File: config.mk
export PLATFORM = asap7
export DESIGN_NAME = dispense_demux_4
export DESIGN_NICKNAME = d
export VERILOG_FILES = /design/src/rtl/dispense_demux_4_pkg.sv /design/src/rtl/dispense_demux_4_timer.sv /design/src/rtl/dispense_demux_4.sv
export SDC_FILE = /design/constraint.sdc
export NUM_CORES = 1
export LEC_CHECK = 0
export ABC_AREA = 1
export BUFFER_PORTS_ARGS = -buffer_cell BUFx4_ASAP7_75t_R
export CAP_MARGIN = 20
export CORE_AREA = 1 1 6.5 6.7
export CORNER = TC
export CTS_BUF_LIST = BUFx2_ASAP7_75t_R BUFx4_ASAP7_75t_R BUFx8_ASAP7_75t_R
export DETAILED_ROUTE_END_ITERATION = 16
export DIE_AREA = 0 0 7.5 7.7
export PLACE_DENSITY = 0.76
export RECOVER_POWER = 100
export SYNTH_ARGS = -nofsm -noshare
export SYNTH_HDL_FRONTEND = slang
export SYNTH_SLANG_ARGS = --single-unit
export TNS_END_PERCENT = 5
File: constraint.sdc
# times in ps, capacitances in fF
create_clock -name clk -period 200 [get_ports clk]
set_input_delay 20 -clock clk [delete_from_list [all_inputs] [get_ports clk]]
set_output_delay 20 -clock clk [all_outputs]
set_load 2 [all_outputs]
File: src/rtl/dispense_demux_4_pkg.sv
// Shared definitions for the dispense demux and the vending controller:
// FSM state encoding, default timing, status bundle and channel decode.
package dispense_demux_4_pkg;

    localparam int unsigned DEF_PULSE_LEN = 8;
    localparam int unsigned DEF_GAP_LEN   = 4;
    localparam int unsigned DEF_CNT_W     = 8;

    localparam logic [1:0] ST_IDLE  = 2'd0;
    localparam logic [1:0] ST_PULSE = 2'd1;
    localparam logic [1:0] ST_GAP   = 2'd2;

    typedef struct packed {
        logic ack;
        logic busy;
        logic done;
        logic aborted;
    } status_t;

    // Channel index {S2,S1} to one-hot motor drive, bit n = channel n.
    function automatic logic [3:0] onehot4(input logic [1:0] idx);
        onehot4 = 4'b0001 << idx;
    endfunction

endpackage

File: src/rtl/dispense_demux_4_timer.sv
// dispense_timer: loadable down-counter that parks at zero; terminal-count
// flag is high whenever the count is zero.
module dispense_timer #(
    parameter int unsigned CNT_W = 8
) (
    input  logic             clk,
    input  logic             rst_n,
    input  logic             i_load,
    input  logic [CNT_W-1:0] i_load_val,
    output logic             o_tc_c
);

    logic [CNT_W-1:0] r_count;

    always_ff @(posedge clk) begin
        if (!rst_n) begin
            r_count <= '0;
        end else if (i_load) begin
            r_count <= i_load_val;
        end else if (r_count != '0) begin
            r_count <= r_count - CNT_W'(1);
        end
    end

    assign o_tc_c = (r_count == '0);

endmodule

File: src/rtl/dispense_demux_4.sv
// Four-channel dispense pulse generator: captures a request and channel,
// drives one motor for PULSE_LEN cycles, settles for GAP_LEN cycles.
module dispense_demux_4
    import dispense_demux_4_pkg::*;
#(
    parameter int unsigned PULSE_LEN = DEF_PULSE_LEN,
    parameter int unsigned GAP_LEN   = DEF_GAP_LEN,
    parameter int unsigned CNT_W     = DEF_CNT_W
) (
    input  logic       clk,
    input  logic       rst_n,
    input  logic       req,
    input  logic [1:0] sel,
    input  logic       abort,
    output logic [3:0] motor,
    output logic       ack,
    output logic       busy,
    output logic       done,
    output logic       aborted
);

    localparam logic [CNT_W-1:0] PULSE_LOAD = CNT_W'(PULSE_LEN - 1);
    localparam logic [CNT_W-1:0] GAP_LOAD   = (GAP_LEN == 0) ? '0 : CNT_W'(GAP_LEN - 1);

    logic [1:0]       r_state;
    logic [1:0]       r_sel;
    logic [3:0]       r_motor;
    status_t          r_status;

    logic [1:0]       w_state_nxt;
    logic [1:0]       w_sel_nxt;
    logic [3:0]       w_motor_nxt;
    status_t          w_status_nxt;
    logic             w_load;
    logic [CNT_W-1:0] w_load_val;
    logic             w_tc;

    dispense_timer #(
        .CNT_W (CNT_W)
    ) u_timer (
        .clk        (clk),
        .rst_n      (rst_n),
        .i_load     (w_load),
        .i_load_val (w_load_val),
        .o_tc_c     (w_tc)
    );

    // Next state and next registered outputs; abort outranks every other move.
    always_comb begin
        w_state_nxt  = r_state;
        w_sel_nxt    = r_sel;
        w_motor_nxt  = '0;
        w_status_nxt = '0;
        w_load       = 1'b0;
        w_load_val   = '0;
        case (r_state)
            ST_IDLE: begin
                if (req && !abort) begin
                    w_state_nxt          = ST_PULSE;
                    w_sel_nxt            = sel;
                    w_load               = 1'b1;
                    w_load_val           = PULSE_LOAD;
                    w_motor_nxt          = onehot4(sel);
                    w_status_nxt.ack     = 1'b1;
                    w_status_nxt.busy    = 1'b1;
                end
            end
            ST_PULSE: begin
                if (abort) begin
                    w_state_nxt          = ST_IDLE;
                    w_status_nxt.aborted = 1'b1;
                end else if (w_tc) begin
                    if (GAP_LEN == 0) begin
                        w_state_nxt       = ST_IDLE;
                        w_status_nxt.done = 1'b1;
                    end else begin
                        w_state_nxt       = ST_GAP;
                        w_load            = 1'b1;
                        w_load_val        = GAP_LOAD;
                        w_status_nxt.busy = 1'b1;
                    end
                end else begin
                    w_motor_nxt       = onehot4(r_sel);
                    w_status_nxt.busy = 1'b1;
                end
            end
            ST_GAP: begin
                if (abort) begin
                    w_state_nxt          = ST_IDLE;
                    w_status_nxt.aborted = 1'b1;
                end else if (w_tc) begin
                    w_state_nxt       = ST_IDLE;
                    w_status_nxt.done = 1'b1;
                end else begin
                    w_status_nxt.busy = 1'b1;
                end
            end
            default: begin
                w_state_nxt = ST_IDLE;
            end
        endcase
    end

    always_ff @(posedge clk) begin
        if (!rst_n) begin
            r_state  <= ST_IDLE;
            r_sel    <= '0;
            r_motor  <= '0;
            r_status <= '0;
        end else begin
            r_state  <= w_state_nxt;
            r_sel    <= w_sel_nxt;
            r_motor  <= w_motor_nxt;
            r_status <= w_status_nxt;
        end
    end

    assign motor   = r_motor;
    assign ack     = r_status.ack;
    assign busy    = r_status.busy;
    assign done    = r_status.done;
    assign aborted = r_status.aborted;

endmodule

# Word level (Yosys, flattened, before mapping)
# Index checks and enable logic that the tools add are counted.
# totals
register_bits	20
input_bits	6
word_cells	56
# classes
add_sub_neg	1
n_eq_ne	5
shift	2
mux	26
bitwise_logic	2
reduce_logical	12
# ops
op	n
two-way mux 2 bit	9
two-way mux 8 bit	2
two-way mux 4 bit	3
zero test 8 bit	1
one-hot mux 4 bit (2 select lines)	1
nonzero test 8 bit	1
left shift 1 x 2 -> 4 bit (first input constant)	2
subtractor 8 x 1 -> 8 bit (second input constant)	1
two-way mux 1 bit	6
inequality test 3 x 2 -> 1 bit (second input constant)	2
one-hot mux 2 bit (3 select lines)	1
one-hot mux 3 bit (2 select lines)	1
AND reduction 2 bit	3
two-way mux 3 bit	1
one-hot mux 1 bit (3 select lines)	1
AND reduction 3 bit	1
OR reduction 3 bit	1
equality test 2 x 1 -> 1 bit (second input constant)	1
equality test 2 bit (second input constant)	1
zero test 2 bit	1
inequality test 2 bit (second input constant)	1
inverter 1 bit	2
one-hot mux 1 bit (2 select lines)	1
nonzero test 2 bit	1
other kinds (3)	3

# Longest topological paths before layout
# Gate-level depths: netlist of the first run.
# logic_depth
depth_word	5
mapped_depth	7
ltp_nobuf	7

# Cells and area by module
# Synthesis of the first run repeated with hierarchy kept, for this count alone.
# unflattened
cells_unflattened	144
hier_area_um2	17.933
# by_module_without_submodules
mod	instances	cells_each	area_per_inst_um2	seq_area_each_um2
dispense_demux_4	1	78	9.637	3.499
dispense_timer	1	66	8.296	2.333

# Worst setup path before layout of the first run
# No wires, ideal clock.
# synth_path
kind	flip-flop to flip-flop
from	register u_timer.r_count[0]
to	register u_timer.r_count[3]
t_arrival_ps	206.9
t_required_ps	179.8
setup_slack_ps	-27.1
path_stages_with_launch	8
path_buffers	0
period_less_slack_ps	227.1
path_cell_list	DFFHQNx1 NAND2x2 NOR2x2 NAND2x2 OAI21x1 NOR2x2 INVx4 NOR2x2
# synth_between
elab_chain_cells	5
word_cells_on_any_way	9
cone_classes	add/sub: 1; mux: 5; reduce/logical: 3
# synth_lines
item	line	source
start: declaration	dispense_demux_4_timer.sv:13	logic [CNT_W-1:0] r_count;
start signal: assignment	dispense_demux_4_timer.sv:19	r_count <= i_load_val;
start signal: assignment	dispense_demux_4_timer.sv:21	r_count <= r_count - CNT_W'(1);
branches (longest 5 deep; another with subtractor 8 x 1 -> 8 bit)	-	
# Several ways; the timed one is not identified. The select of a mux whose other input is x is not followed.
# A chain may end at the register's enable or synchronous reset.

# Final worst setup path of the first run
# layout_path
from	register u_timer.r_count[1]
to	register u_timer.r_count[7]
# Same word-level chain as after synthesis.

==> run_results.csv, run 1 <==
group,metric,value,unit
layout,multiInputGateArea,8.16,um2
power,leakage,0.0180,uW
yosys,yosys_register_bits,20,
clock_tree,clk_pin_slew_worst_paths,35,ps
run,maxCapViolCount,0,
floorplanning,pin_count,14,
critical_path,worstSetupPathType,"register to register",
place,hpwl,200,um
yosys,synth_area_leaders,"DFFHQNx1 (38%), NAND2x1 (7.5%), INVx1 (6.3%)",
sta,finalSetupTns,-59.2,ps
power,ir_drop,19.1,mV
drt,routed_wl,236,um
floorplanning,row_count,20,
clock_tree,cts_sinks,20,
sta,whs,2.43,ps
drt,drc,0,
yosys,postSynthAreaPerCell,0.128,um2
layout,antenna_cells,0,
drt,drt.antenna.violating_nets,0,
sta,rsz0062_at_grt,"yes",
outcome,violations,"setup timing",
clock_tree,cts_root_buf,"BUFx2",
worst_hold_path,min-delay-start,"sel[1]",
critical_path,crit_required,240,ps
yosys,ys_warn_count,1,
layout,syn_to_final_growth,31.3,%
layout,drive_gt1_share,44.6,%
floorplanning,die_h,7.70,um
sta,finalSetupViolCount,13,
drt,viasPerCell,5.17,
clock_tree,tritoncts,"built",
clock_tree,cts_buffers,3,
sta,post-route-min-period,208,ps
floorplanning,die_w,7.50,um
global_route,grt-ovfl-total,0,
sta,fin_ws,-8.48,ps
clock_tree,clkLatencyLatePin,47,ps
yosys,synth_top_area_cell,"DFFHQNx1",
global_route,grt_max_degree,12,
floorplanning,core,29.5,um2
floorplanning,die_area,57.8,um2
layout,nets,164,
sta,max_clock_freq,4800,MHz
power,powerDensity,27800,mW/mm2
drt,num_vias,1018,
place,io_buffers,13,
sta,clock_skew,3.80,ps
yosys,synth.top_cell.area_share,38.4,%
critical_path,cp-startpoint,"u_timer.r_count[1]",
layout,fin_util,67.7,%
sta,max_slew_margin,82.0,%
critical_path,start_kind,"register",
yosys,synth_area,15.2,um2
drt,first_pass_iters,2,
place,routabilityCongestion,0.461,
worst_hold_path,hp-class,"input port to register",
layout,seq_area,5.83,um2
clock_tree,h-tree-depth,1,
outcome,status,"complete, but fails checks",
global_route,track_usage,5.61,%
critical_path,worstReg2RegStart,"u_timer.r_count[1]",
floorplanning,start_util,51.5,%
critical_path,critPathMaxFanout,5,
global_route,grt_first_pass_wirelength,422,um
clock_tree,clockBufferDepth,2,
sta,hold_viol_final,0,
power,fin_total_pwr,553,uW
sta,min_period_over_period,104,%
critical_path,critPathCaptureType,"register",
layout,nFillCells,150,
drt,wire_per_inst,1.20,um
yosys,synthCells,119,
global_route,grt_pass1_vias,1010,
yosys,ys_seq_area_share,38.4,%
yosys,syn_nets,125,
drt,drtIter0Drc,9,
yosys,synth_cell_types,21,
sta,tightest_slew,57.6,ps
critical_path,crit_arrival,248,ps
sta,final_max_slew_viol_count,0,
==> registers in the layout, summed over array words and instances (netlist names) <==
name,cells
u_timer.r_count,8
motor,4
r_sel,2
r_state,2
aborted,1
ack,1
busy,1
done,1
==> stage by stage <==
stage               area, um2  std cells  setup slack, ps
finish                   19.9        197            -8.48
global route             19.9        197            -16.0
CTS                      19.8        195            -8.59
detailed placement       19.2        189            -14.3
global placement         19.2        189            -9.29
floorplan                15.2        119            -22.0
==> worst paths after layout <==
kind / endpoint / slack, ps / cells after the start
worst max-delay path: u_timer.r_count[7] / -8 / 7
worst min-delay path: r_sel[1] / 2 / 3
worst max register to register: u_timer.r_count[7] / -8 / 7
worst min register to register: r_sel[1] / 65 / 1
==> kinds of logic after synthesis <==
kind of cell,synth area share [%]
and+or+nand+nor,29.1
AOI/OAI and AO/OA,21.1
buffers and inverters,8.17
DFF,38.4
xor gates and xnor gates,3.17
==> cells in the final DEF, fill, tap and decap left out <==
master     n
NAND2x2    3
BUFx4     13
AOI211x1   4
INVx4      1
INVx1     21
BUFx2      7
AND3x1     4
AOI21x1    6
BUFx3     18
DFFHQNx1  20
INVx2      3
OA21x2     7
AND2x2     5
AO22x1     1
OR3x1      2
NOR2x1     6
NOR2x2     7
NAND2x1   13
XOR2x2     3
AO21x1     7
BUFx8      1
OAI21x1    3
NAND3x2    1
OR3x2      1
==> report_power, final <==
part | internal (uW) | switching (uW) | total (uW)
registers | 157 | 19.1 | 177
logic | 154 | 153 | 308
clock network | 32.2 | 36.6 | 68.8
total | 344 | 209 | 553
==> cell type report <==
| cell class | count | area share [%] |
|---|---|---|
| flip-flops and latches | 20 | 29.3 |
| clock buffers | 4 | 1.98 |
| inverters | 25 | 5.93 |
| repair buffers | 35 | 16.0 |
| multi-input cells | 73 | 41.0 |
| well taps | 40 | 5.85 |
==> cells in the mapped netlist <==
| library cell | number |
|---|---|
| AOI21x1 | 6 |
| NAND3x2 | 1 |
| OR3x2 | 1 |
| NAND2x2 | 3 |
| INVx1 | 22 |
| INVx4 | 1 |
| OAI21x1 | 3 |
| INVx2 | 2 |
| OR3x1 | 2 |
| XOR2x2 | 3 |
| OA21x2 | 7 |
| BUFx2 | 1 |
| AND2x2 | 5 |
| NOR2x2 | 6 |
| NOR2x1 | 7 |
| NAND2x1 | 13 |
| AO21x1 | 7 |
| AO22x1 | 1 |
| AOI211x1 | 4 |
| AND3x1 | 4 |
| DFFHQNx1 | 20 |
==> layer usage <==
layer | share of wire [%] | global-route usage (%) | wire length, um | vias to the layer above
M7 | 0 | 0 | 0 | -
M6 | 0 | 0 | 0 | 0
M5 | 4.7 | 2.67 | 11 | 0
M4 | 4.2 | 1.27 | 10 | 11
M3 | 50 | 11.4 | 117 | 41
M2 | 41 | 11.9 | 96 | 520
M1 | - | - | - | 446
==> worst max-delay path, cell delays in order, from the launching register on <==
cell	delay, ps
DFFHQNx1	66
NAND2x2	23
NOR2x2	20
NAND2x2	22
OAI21x1	23
NOR2x2	20
INVx4	14
NOR2x2	11
==> what timing repair did <==
action | 4_1_cts | 5_1_grt
setup buffers | 1 | 0
hold buffers | 1 | 2
pin swaps | 5 | 1
endpoints found under the hold margin | 1 | 4
setup endpoints to repair | 13 | 15
gates resized for setup | 2 | 0
(Power assumes the default switching activity.)
==> inputs of run 2 (changes only) <==
--- a/config.mk
+++ b/config.mk
@@ -8,12 +8,11 @@
 export ABC_AREA = 1
 export BUFFER_PORTS_ARGS = -buffer_cell BUFx4_ASAP7_75t_R
 export CAP_MARGIN = 20
-export CORE_AREA = 1 1 6.5 6.7
+export CORE_AREA = 1 1 8.3 8.5
 export CORNER = TC
 export CTS_BUF_LIST = BUFx2_ASAP7_75t_R BUFx4_ASAP7_75t_R BUFx8_ASAP7_75t_R
 export DETAILED_ROUTE_END_ITERATION = 16
-export DIE_AREA = 0 0 7.5 7.7
-export PLACE_DENSITY = 0.76
+export DIE_AREA = 0 0 9.3 9.5
 export RECOVER_POWER = 100
 export SYNTH_ARGS = -nofsm -noshare
 export SYNTH_HDL_FRONTEND = slang
==> run 2 against run 1 <==
  * The flow still finishes with violations (setup timing)
  * First-iteration DRC count increased by 33%
  * Register-to-register slack better by 2 ps
  * Sequential share of layout area fell by 0.23 points
  * Non-clock buffer count decreased by 3
  * Sequential cell count is the same
  * Combinational power increased by 3%
==> run_results.csv, run 2 (synthesis gave the netlist of run 1 again) <==
group,metric,value,unit
sta,finalSetupViolCount,14,
layout,antenna_cells,0,
critical_path,worstSetupPathType,"register to register",
floorplanning,pin_count,14,
drt,viasPerCell,4.79,
critical_path,worstReg2RegStart,"r_state[1]",
layout,drive_gt1_share,43.8,%
critical_path,reg2reg_depth,6,
worst_hold_path,min_path_cells,2,
critical_path,crit_required,246,ps
clock_tree,tritoncts,"built",
run,maxCapViolCount,0,
global_route,grt_pass1_vias,1004,
drt,first_pass_iters,2,
drt,drt.antenna.violating_nets,0,
sta,finalSetupTns,-44.3,ps
outcome,violations,"setup timing",
sta,rsz0062_at_grt,"yes",
clock_tree,clk_pin_slew_worst_paths,32,ps
layout,syn_to_final_growth,32.4,%
sta,max_clock_freq,4840,MHz
floorplanning,core,52.8,um2
clock_tree,cts_buffers,3,
floorplanning,die_area,88.4,um2
power,ir_drop,4.94,mV
outcome,status,"complete, but fails checks",
floorplanning,row_count,27,
layout,final_cell_mix,"INVx1 (22), DFFHQNx1 (20), BUFx3 (16)",
drt,wire_per_inst,1.05,um
place,io_buffers,13,
critical_path,critPathCaptureType,"register",
global_route,grt_first_pass_wirelength,396,um
power,powerDensity,27100,mW/mm2
global_route,track_usage,3.46,%
place,hpwl,185,um
drt,drtIter0Drc,12,
layout,multiInputGateArea,8.28,um2
sta,hold_viol_final,0,
clock_tree,h-tree-depth,1,
layout,regMostFlops,"u_timer.r_count",
worst_hold_path,hp-class,"input port to register",
sta,post-route-min-period,207,ps
sta,tightest_slew,55.7,ps
clock_tree,clockBufferDepth,2,
clock_tree,cts_sinks,20,
place,routabilityCongestion,0.490,
critical_path,crit_arrival,252,ps
layout,seq_area,5.83,um2
power,leakage,0.0177,uW
sta,clock_skew,4.44,ps
critical_path,start_kind,"register",
floorplanning,die_w,9.30,um
sta,whs,2.82,ps
layout,nFillCells,261,
drt,routed_wl,217,um
layout,nets,161,
floorplanning,start_util,28.8,%
clock_tree,clkLatencyLatePin,46,ps
layout,largest_register_ffs,8,
critical_path,critPathMaxFanout,4,
worst_hold_path,whs_endpoint,"u_timer.r_count[0]",
sta,min_period_over_period,103,%
drt,num_vias,992,
floorplanning,die_h,9.50,um
clock_tree,cts_root_buf,"BUFx2",
worst_hold_path,min-delay-start,"rst_n",
sta,max_slew_margin,82.6,%
sta,fin_ws,-6.58,ps
critical_path,r2r_end,"u_timer.r_count[7]",
layout,final_common_cell,"INVx1",
layout,fin_util,38.1,%
sta,final_max_slew_viol_count,0,
global_route,grt_max_degree,11,
critical_path,r2r_slack,-7,ps
global_route,grt-ovfl-total,0,
drt,drc,0,
==> run 2: cell count changes in the layout (fill, tap and decap cells not counted), sizes merged <==
cell	change
BUF	-4
==> run 2: through the flow <==
step | worst slack, ps | area (um2) | instances | total power (uW)
3_3_place_gp | -16.5 | 19.3 | 200 | 463
6_report | -6.58 | 20.1 | 207 | 544
5_1_grt | -13.0 | 20.1 | 207 | 563
3_5_place_dp | -20.7 | 19.3 | 200 | 465
2_1_floorplan | -22.0 | 15.2 | 119 | 401
4_1_cts | -8.23 | 20.0 | 207 | 540
==> run 2: worst max path at each step <==
stage | slack [ps] | from | cells past startpoint | end
floorplan | -22 | u_timer.r_count[0] | 7 | u_timer.r_count[3]
CTS | -8 | u_timer.r_count[4] | 6 | motor[2]
global route | -13 | u_timer.r_count[5] | 7 | u_timer.r_count[7]
finish | -7 | r_state[1] | 6 | u_timer.r_count[7]
detailed placement | -21 | u_timer.r_count[5] | 7 | u_timer.r_count[7]
global placement | -17 | u_timer.r_count[5] | 7 | u_timer.r_count[7]
==> run 2: cell type report <==
class,instances,share of cell area (%)
clock buffer,3,1.09
inverter,25,5.81
multi-input combinational,73,41.2
sequential,20,29.0
tap,54,7.84
timing repair buffer,32,15.0
==> run 2: critical path: stages (launching register included) <==
cell      delay [ps]
DFFHQNx1          69
INVx2             16
OR3x2             44
OAI21x1           29
NOR2x2            21
INVx4             16
NOR2x2            12
==> run 2: power by group <==
group          internal [uW]  switching, uW
registers                158           18.6
logic                    160            158
clock network           15.7           33.4
total                    333            210
==> run 2: repair_timing <==
item	4_1_cts	5_1_grt
setup buffers	3	0
hold buffers	1	0
hold endpoints to repair	1	0
pin swaps	4	2
endpoints found under the setup margin	14	16
resized for setup	2	1
==> run 2: layer usage <==
layer | wire length (um) | GRT usage [%] | vias up
M5 | 4 | 0.687 | 0
M4 | 13 | 1.52 | 5
M7 | 0 | 0 | -
M6 | 0 | 0 | 0
M1 | - | - | 439
M2 | 91 | 7.36 | 520
M3 | 107 | 7.14 | 28
